[config.mk]
export PLATFORM = asap7
export DESIGN_NAME = regfile_mp_flat
export DESIGN_NICKNAME = d
export VERILOG_FILES = /design/src/rtl/regfile_pkg.sv /design/src/rtl/regfile_mp_if.sv /design/src/rtl/regfile_clear_fsm.sv /design/src/rtl/regfile_mp.sv /design/src/flat_wrapper.sv
export SDC_FILE = /design/constraint.sdc
export NUM_CORES = 1
export LEC_CHECK = 0
export ABC_AREA = 1
export BUFFER_PORTS_ARGS = -buffer_cell BUFx2_ASAP7_75t_R
export CORE_MARGIN = 1
export CORE_UTILIZATION = 35
export CORNER = BC
export CTS_CLUSTER_SIZE = 14
export DETAILED_ROUTE_END_ITERATION = 12
export HOLD_SLACK_MARGIN = 8.0
export PLACE_DENSITY = 0.6
export SETUP_SLACK_MARGIN = 5.0
export SLEW_MARGIN = 20
export SYNTH_ARGS = -nofsm -noshare
export SYNTH_HDL_FRONTEND = slang
export SYNTH_SLANG_ARGS = --single-unit
[constraint.sdc]
# times in ps, capacitances in fF
create_clock -name clk -period 202 [get_ports clk]
set_input_delay 30.3 -clock clk [delete_from_list [all_inputs] [get_ports clk]]
set_output_delay 30.3 -clock clk [all_outputs]
set_load 3 [all_outputs]
[src/rtl/regfile_pkg.sv]
// Shared types and helpers for the multi-port register file.
// Optional same-cycle read bypass is enabled by defining REGFILE_BYPASS_EN.
package regfile_pkg;

    typedef enum logic {
        RF_IDLE,
        RF_CLEAR
    } rf_state_e;

    localparam int NUM_WR      = 2;
    localparam int SLICE_W     = 64;
    localparam int SLICE_VEC_W = 512;

    // Extracts field idx of width w from a packed port vector.
    function automatic logic [SLICE_W-1:0] get_slice(
        input logic [SLICE_VEC_W-1:0] vec,
        input int unsigned            idx,
        input int unsigned            w
    );
        logic [SLICE_VEC_W-1:0] sh;
        sh = vec >> (idx * w);
        return sh[SLICE_W-1:0];
    endfunction

endpackage

[src/rtl/regfile_mp_if.sv]
// Write/read/clear bus of the multi-port register file.
// The REGFILE_BYPASS_EN build uses the same bus unchanged.
interface regfile_mp_if
    import regfile_pkg::*;
#(
    parameter int DATA_W = 8,
    parameter int ADDR_W = 4,
    parameter int NUM_RD = 2
);
    logic [NUM_WR-1:0]        wr_en;
    logic [NUM_WR*ADDR_W-1:0] wr_addr;
    logic [NUM_WR*DATA_W-1:0] wr_data;
    logic                     wr_ready;
    logic                     wr_conflict;
    logic [NUM_RD*ADDR_W-1:0] rd_addr;
    logic [NUM_RD*DATA_W-1:0] rd_data;
    logic                     clear_req;
    logic                     clear_busy;

    modport master (
        output wr_en, wr_addr, wr_data, rd_addr, clear_req,
        input  wr_ready, wr_conflict, rd_data, clear_busy
    );

    modport slave (
        input  wr_en, wr_addr, wr_data, rd_addr, clear_req,
        output wr_ready, wr_conflict, rd_data, clear_busy
    );
endinterface

[src/rtl/regfile_clear_fsm.sv]
// Clear sweep controller: walks every entry once, blocking writes meanwhile.
// Behaviour does not depend on REGFILE_BYPASS_EN.
module regfile_clear_fsm
    import regfile_pkg::*;
#(
    parameter  int DEPTH    = 16,
    parameter  int ZERO_REG = 1,
    localparam int ADDR_W   = $clog2(DEPTH)
) (
    input  logic              clk,
    input  logic              rst_n,
    input  logic              clk_en,
    input  logic              clear_req,
    output logic              clear_busy,
    output logic              wr_ready,
    output logic              clr_we,
    output logic [ADDR_W-1:0] clr_ptr
);
    localparam logic [ADDR_W-1:0] PTR_FIRST =
        (ZERO_REG != 0) ? ADDR_W'(1) : '0;
    localparam logic [ADDR_W-1:0] PTR_LAST = ADDR_W'(DEPTH - 1);

    rf_state_e state;

    always_ff @(posedge clk or negedge rst_n) begin
        if (!rst_n) begin
            state   <= RF_IDLE;
            clr_ptr <= '0;
        end else if (clk_en) begin
            unique case (state)
                RF_IDLE: begin
                    if (clear_req) begin
                        state   <= RF_CLEAR;
                        clr_ptr <= PTR_FIRST;
                    end
                end
                RF_CLEAR: begin
                    clr_ptr <= clr_ptr + ADDR_W'(1);
                    if (clr_ptr == PTR_LAST)
                        state <= RF_IDLE;
                end
                default: state <= RF_IDLE;
            endcase
        end
    end

    assign clear_busy = (state == RF_CLEAR);
    assign wr_ready   = !clear_busy;
    assign clr_we     = clear_busy & clk_en;

endmodule

[src/rtl/regfile_mp.sv]
// Parametrised 2W/NUM_RD-R register file with priority writes and swept clear.
// Define REGFILE_BYPASS_EN to forward same-cycle writes onto the read ports.
module regfile_mp
    import regfile_pkg::*;
#(
    parameter  int DATA_W   = 8,
    parameter  int DEPTH    = 16,
    parameter  int NUM_RD   = 2,
    parameter  int ZERO_REG = 1,
    localparam int ADDR_W   = $clog2(DEPTH)
) (
    input logic         clk,
    input logic         rst_n,
    input logic         clk_en,
    regfile_mp_if.slave bus
);
    logic [DATA_W-1:0] mem [DEPTH];

    logic [NUM_WR-1:0][ADDR_W-1:0] wa;
    logic [NUM_WR-1:0][DATA_W-1:0] wd;
    logic [NUM_WR-1:0]             acc;
    logic [NUM_RD-1:0][ADDR_W-1:0] ra;
    logic                          ready;
    logic                          busy;
    logic                          clr_we;
    logic [ADDR_W-1:0]             clr_ptr;
    logic                          hit;

    // Entries that really hold data: in range and not the hardwired zero.
    function automatic logic live(input logic [ADDR_W-1:0] a);
        return (32'(a) < DEPTH) && !(ZERO_REG != 0 && a == '0);
    endfunction

    regfile_clear_fsm #(
        .DEPTH    (DEPTH),
        .ZERO_REG (ZERO_REG)
    ) u_clear (
        .clk        (clk),
        .rst_n      (rst_n),
        .clk_en     (clk_en),
        .clear_req  (bus.clear_req),
        .clear_busy (busy),
        .wr_ready   (ready),
        .clr_we     (clr_we),
        .clr_ptr    (clr_ptr)
    );

    assign bus.wr_ready   = ready;
    assign bus.clear_busy = busy;

    always_comb begin
        wa  = '0;
        wd  = '0;
        acc = '0;
        for (int unsigned p = 0; p < NUM_WR; p++) begin
            wa[p] = ADDR_W'(get_slice(
                SLICE_VEC_W'(bus.wr_addr), p, ADDR_W));
            wd[p] = DATA_W'(get_slice(
                SLICE_VEC_W'(bus.wr_data), p, DATA_W));
            acc[p] = clk_en & bus.wr_en[p] & ready & live(wa[p]);
        end
    end

    assign hit = acc[0] & acc[1] & (wa[0] == wa[1]);

    // Port 0 is written last so it wins a same-address collision.
    always_ff @(posedge clk or negedge rst_n) begin
        if (!rst_n) begin
            for (int i = 0; i < DEPTH; i++)
                mem[i] <= '0;
            bus.wr_conflict <= 1'b0;
        end else if (clk_en) begin
            bus.wr_conflict <= hit;
            if (clr_we)
                mem[clr_ptr] <= '0;
            if (acc[1])
                mem[wa[1]] <= wd[1];
            if (acc[0])
                mem[wa[0]] <= wd[0];
        end
    end

    always_comb begin
        ra = '0;
        for (int unsigned r = 0; r < NUM_RD; r++)
            ra[r] = ADDR_W'(get_slice(
                SLICE_VEC_W'(bus.rd_addr), r, ADDR_W));
    end

    always_comb begin
        bus.rd_data = '0;
        for (int r = 0; r < NUM_RD; r++) begin
            if (live(ra[r]))
                bus.rd_data[r*DATA_W +: DATA_W] = mem[ra[r]];
`ifdef REGFILE_BYPASS_EN
            if (acc[1] && wa[1] == ra[r])
                bus.rd_data[r*DATA_W +: DATA_W] = wd[1];
            if (acc[0] && wa[0] == ra[r])
                bus.rd_data[r*DATA_W +: DATA_W] = wd[0];
`endif
        end
    end

endmodule

[src/flat_wrapper.sv]
// flat-port wrapper written by rule: the top's interface ports become plain ports
module regfile_mp_flat import regfile_pkg::*;
#(
    parameter  int DATA_W   = 8,
    parameter  int DEPTH    = 16,
    parameter  int NUM_RD   = 2,
    parameter  int ZERO_REG = 1,
    localparam int ADDR_W   = $clog2(DEPTH)
)
  (clk, rst_n, clk_en, bus_wr_en, bus_wr_addr, bus_wr_data, bus_rd_addr, bus_clear_req, bus_wr_ready, bus_wr_conflict, bus_rd_data, bus_clear_busy);
  regfile_mp_if #(.DATA_W(DATA_W), .ADDR_W(4), .NUM_RD(NUM_RD)) bus_i ();
  input logic clk;
  input logic rst_n;
  input logic clk_en;
  input wire logic [$bits(bus_i.wr_en)-1:0] bus_wr_en;
  input wire logic [$bits(bus_i.wr_addr)-1:0] bus_wr_addr;
  input wire logic [$bits(bus_i.wr_data)-1:0] bus_wr_data;
  input wire logic [$bits(bus_i.rd_addr)-1:0] bus_rd_addr;
  input wire logic [$bits(bus_i.clear_req)-1:0] bus_clear_req;
  output wire logic [$bits(bus_i.wr_ready)-1:0] bus_wr_ready;
  output wire logic [$bits(bus_i.wr_conflict)-1:0] bus_wr_conflict;
  output wire logic [$bits(bus_i.rd_data)-1:0] bus_rd_data;
  output wire logic [$bits(bus_i.clear_busy)-1:0] bus_clear_busy;
  assign bus_i.wr_en = bus_wr_en;
  assign bus_i.wr_addr = bus_wr_addr;
  assign bus_i.wr_data = bus_wr_data;
  assign bus_i.rd_addr = bus_rd_addr;
  assign bus_i.clear_req = bus_clear_req;
  assign bus_wr_ready = bus_i.wr_ready;
  assign bus_wr_conflict = bus_i.wr_conflict;
  assign bus_rd_data = bus_i.rd_data;
  assign bus_clear_busy = bus_i.clear_busy;
  regfile_mp #(.DATA_W(DATA_W), .DEPTH(DEPTH), .NUM_RD(NUM_RD), .ZERO_REG(ZERO_REG)) u_core (.clk(clk), .rst_n(rst_n), .clk_en(clk_en), .bus(bus_i));
endmodule
Yosys cells after proc, flatten, opt, wreduce, memory -nomap -nowiden
Cells that the tools add are included.

cells by class
  add/subtract/negate cells = 1
  $lt $le $gt $ge = 8
  eq/ne operators = 3
  multiplexer cells = 26
  bitwise logic cells = 17
  reductions and logical operators = 11

operator list
  cell                 number
  $mux 128             5
  $bwmux 128           2
  $and 128x128->128    1
  $not 128->128        1
  $demux 8 s4          3
  $mux 8               9
  $bmux 8 s4           2
  $ge 5x5->1 const B   5
  $not 4->5            5
  $logic_not 4->1      4
  $lt 5x1->1 const B   3
  $and 1x1->1          9
  $pmux 4 s2           1
  $add 4x1->4 const B  1
  $eq 4x4->1           1
  $eq 4x4->1 const B   1
  $mux 4               1
  $logic_and 1x1->1    3
  $logic_not 1->1      3
  $mux 1               2
  $ne 2x2->1 const B   1
  $pmux 1 s2           1
  $reduce_and 2->1     1
  $not 1->1            1

storage, ports and cells
  register bits after elaboration = 134
  input bits = 38
  output and inout bits = 19
  logic and storage cells = 85

Depth between registers and ports, before layout
  depth after elaboration = 14
  gate-level depth with buffers = 9

Cells and area by module
A second synthesis with hierarchy kept.

unflattened totals
  cell total of the unflattened synthesis = 1770
  area total of the unflattened synthesis = 210.025 µm²

by module, submodules not included
  module             instances  cells an instance  area each (µm²)  sequential area each (µm²)
  regfile_mp         1          1737               205.301          48.901
  regfile_clear_fsm  1          33                 4.724            1.895

Least setup slack after synthesis
Ideal clock, no wire load.

  path type = register to register
  start = register u_core.u_clear.state (netlist: u_core.u_clear.clear_busy)
  end = register u_core.mem[5] (netlist bit)
  setup time = 15.0 ps
  data arrival time = 185.9 ps
  setup slack = 1.1 ps
  cell stages (with the launch flop) = 8
  path buffers = 4
  clock period less this slack = 200.9 ps
  path through = DFFASRHQNx1 BUFx6f NAND3x2 BUFx4f BUFx4f BUFx3 OR5x1 NAND2x1

between the ends
  cells in the longest elaborated chain, start to end = 8
  elaborated cells between the ends (all ways) = 13

ends and longest elaborated chain
  item                             line                     text
  from (decl)                      regfile_clear_fsm.sv:23  rf_state_e state;
  from (signal assigned)           regfile_clear_fsm.sv:27  state <= RF_IDLE;
  from (signal assigned)           regfile_clear_fsm.sv:33  state <= RF_CLEAR;
  from (signal assigned)           regfile_clear_fsm.sv:40  state <= RF_IDLE;
  $and 1x1->1                      regfile_clear_fsm.sv:49  assign clr_we = clear_busy & clk_en;
  $mux 128                         regfile_mp.sv:74         if (clr_we)
  $mux 128                         regfile_mp.sv:72         end else if (clk_en) begin
  $bwmux 128                       regfile_mp.sv:77         mem[wa[1]] <= wd[1];
  $mux 128                         regfile_mp.sv:76         if (acc[1])
  $mux 128                         regfile_mp.sv:72
  $bwmux 128                       regfile_mp.sv:79         mem[wa[0]] <= wd[0];
  $mux 128 (*)                     regfile_mp.sv:78         if (acc[0])
  to (signal, indexed assignment)  regfile_mp.sv:77
  to (signal, indexed assignment)  regfile_mp.sv:79
  to (decl)                        regfile_mp.sv:17         logic [DATA_W-1:0] mem [DEPTH];

Every way passes the cells marked *; elsewhere a longest branch is shown, timed or not. The select of a mux whose other input is x is not followed.
A chain may end at the register's enable or synchronous reset.

Worst setup path after layout
  start = register u_core.mem[2] (netlist bit)
  end = output bus_rd_data[10]

between the ends
  cells in the longest elaborated chain, start to end = 4

ends and longest elaborated chain
  item                                        line                text
  $bmux 8 s4                                  regfile_mp.sv:94    bus.rd_data[r*DATA_W +: DATA_W] = mem[ra[r]];
  $mux 8 (implied by the code) (2 in series)  regfile_mp.sv:94
  $mux 8                                      regfile_mp.sv:93    if (live(ra[r]))
  to (decl)                                   flat_wrapper.sv:22  output wire logic [$bits(bus_i.rd_data)-1:0] bus_rd_data;

No other way between the ends. The select of a mux whose other input is x is not followed.

==> key figures <==
Synthesis
  – Sequential cell area fraction in the yosys report: 24.6%
  – Avg Cell Area, Syn: 0.124 um2
  – Seq cells post-synth: 134
  – Top post-synthesis cells by area: DFFASRHQNx1 25%, OAI21x1 15%, AOI21x1 14%
  – Cell Area, Synth: 207 um2
  – Cells after synthesis: 1674
  – Synth cell types: 30
  – Top cell type's share of synthesized area: 24.6%
  – Async SR Flop Fraction: 100%
  – Leading area contributor after synthesis: DFFASRHQNx1
  – Synth Flop Type: DFFASRHQNx1
  – Synth warn: 1

Floorplan
  – Core area: 583 um2
  – Row cnt: 89
  – Full die area: 692 um2
  – Die X: 26.3 um
  – Die height: 26.3 um
  – I/O pin count: 57
  – Initial Util: 35.5%

Clock tree
  – CTS max path bufs: 2
  – H-tree depth: 4
  – CTS Buf Count: 17
  – Worst skew pair latency: 62 ps
  – Worst-path clk slew: 11 ps
  – Clock sink count: 134
  – Root Buffer: BUFx8
  – CTS tree: done

STA
  – Post-route setup slack: -35.0 ps
  – Fin. max-slew vios: 0
  – Final clock skew: 5.67 ps
  – Setup Viol. Count Final: 16
  – Fmax: 4220 MHz
  – Min Tclk post-route: 237 ps
  – Final period util: 117%
  – Worst Tran Pin Value: 128 ps
  – Max_slew headroom: 59.9%
  – RSZ-0062 raised after global routing: yes
  – Hold Fails Final Rpt: 0

Setup path
  – FF-to-FF path depth: 9
  – Register-to-register setup slack: 7 ps
  – Worst path required time: 172 ps
  – Worst setup EP type: output port
  – Worst path arrival time: 207 ps
  – Kind of critical path: reg2out
  – Reg-to-Reg End: u_core.mem[38]
  – Startpoint class of the critical path: flop
  – Beginning of the critical path: u_core.mem[2]
  – Worst-path fanout max: 2
  – Crit Reg-Reg Startpoint: u_core.u_clear.clear_busy

Flow run
  – Max-Cap Viols: 0

Placement
  – Placed wire-length estimate: 4850 um
  – Placed cell count: 2074
  – Placed Area: 230 um2
  – I/O Buffers: 56
  – Routability cong.: 0.606

Power
  – Net Switching: 0.00270 W
  – Clock power frac: 25.1%
  – Worst vdd ir: 11.1 mV
  – Pwr/cell area: 24900 nW/um2
  – Leakage: 140 nW
  – Combinational power share: 48.2%
  – Cell Int Power: 0.00340 W
  – Sw frac: 44.3%
  – Part of the power in registers: 26.7%

Routing
  – Antenna viol nets, final: 0
  – 1st-iter DRT viols: 285
  – Drt via density: 7.70
  – Wl on M2: 2340 um
  – DR top layer: M5
  – Final WL: 6320 um
  – DRC violations left: 0
  – M4 WL: 686 um
  – WL/cell: 2.90 um
  – Routed via count: 16800
  – WL M3: 3200 um
  – DRT Pass-1 Iters: 4

Finish
  – Layout Nets: 2023
  – Final Instance Area: 245 um2
  – Share of post-route cells with drive strength above 1: 23.7%
  – Final cell count without fillers: 2176
  – Diode count: 0
  – Area growth, synth to finish: 18.5%

Hold path
  – Worst Min Path Start: bus_clear_req
  – Hold/Removal Path Class: in2reg
  – Hold Path Sink: u_core.u_clear.clear_busy
  – Hold Crit Depth: 4

Global routing
  – Largest net degree at the start of global routing: 55
  – Number of global-route vias before repair: 14600
  – Overall routing resource usage: 11.0%
  – Overflow after GRT: 0
  – Global-route wire length before repair: 9150 um

Outcome
  – Status: finished, violations left
  – Failing checks: negative setup slack
[synth_stat cells, drive strengths merged (10+ instances only)]
master / instances
OR5: 48
AND3: 10
AND2: 16
NOR2: 235
NAND2: 222
INV: 167
AO21: 12
AOI21: 243
NOR3: 58
BUF: 135
OR4: 15
DFFASRHQN: 134
OAI21: 264
NAND3: 64
OA21: 41
[power groups by stage]
stage,Clock (W),Sequential (W),Combinational [W]
3_3_place_gp,0,0.00164,0.00270
6_report,0.00153,0.00163,0.00294
2_1_floorplan,0,0.00153,0.00223
5_1_grt,0.00157,0.00164,0.00305
3_5_place_dp,0,0.00164,0.00272
4_1_cts,0.00154,0.00162,0.00287
[logic make-up (layout without fill, tap and decap cells)]
kind of cell           Yosys count  after routing  share of synthesized area, %
AND/OR/NAND/NOR                672            672                          34.9
other                            1            134                        0.0211
XOR/XNOR                         4              4                         0.310
buffers and inverters          302            493                          8.99
flip-flops                     134            134                          24.6
AO/OA/AOI/OAI                  561            561                          31.2
[critical path: stages, from the launching register on]
cell         delay [ps]
DFFASRHQNx1          47
BUFx3                18
AOI21x1               9
AOI21x1              10
AOI21x1              14
NAND2x1              11
AOI21x1              10
BUFx3                16
[stage by stage]
stage          setup slack, ps  hold slack, ps  setup TNS (ps)  total power, W  util [%]
2_1_floorplan             2.12            13.4               0         0.00376         -
5_1_grt                  -40.7            12.8            -597         0.00626      42.1
3_3_place_gp             -7.95            40.2           -63.1         0.00434      39.4
6_report                 -35.0            13.9            -498         0.00610      42.1
3_5_place_dp             -5.03            39.3           -70.3         0.00437      39.4
4_1_cts                  -36.9            11.9            -541         0.00603      41.7
[sequential cells by signal, indices dropped and copies added (netlist names)]
signal                     cells
u_core.mem                   128
u_core.u_clear.clr_ptr         4
u_core.bus.wr_conflict         1
u_core.u_clear.clear_busy      1
[routing by layer]
metal,global-route usage [%],vias up
M7,0,-
M6,0,0
M5,1.55,0
M4,3.23,96
M3,22.4,1114
M2,26.0,9462
M1,-,6081
[placed cells by master (no fill, tap or decap), types with 61 or more instances in the layout]
master / synthesis / layout
AOI21x1: 243 / 243
OAI21x1: 264 / 264
BUFx6f: 9 / 68
NAND2x1: 205 / 203
DFFASRHQNx1: 134 / 134
TIEHIx1: 1 / 134
INVx1: 154 / 134
BUFx3: 23 / 147
NAND3x1: 61 / 61
BUFx2: 100 / 71
NOR2x1: 214 / 211
[timing repair]
| action | in CTS | in global routing |
|---|---|---|
| endpoints found under the setup margin | 122 | 90 |
| endpoints found under the hold margin | 73 | 0 |
| gates resized for setup | 34 | 28 |
| hold buffers | 32 | 0 |
| setup buffers | 28 | 11 |
| pin swaps | 66 | 32 |
[area by class of cell]
type	count	area (um2)
fill	2887	338
tie	134	5.86
clock buffer	25	7.00
tap	178	5.19
clock inverter	7	0.831
timing repair buffer	294	29.6
inverter	167	7.96
sequential	134	50.8
multi-input combinational	1237	138
[how the worst max path moves through the flow]
stage | to
final | bus_rd_data[10]
after global placement | bus_rd_data[12]
after floorplan | u_core.mem[100]
after detailed placement | u_core.mem[27]
after global routing | bus_rd_data[11]
after CTS | bus_rd_data[11]
Note: power is estimated with default switching activity, not from simulation.
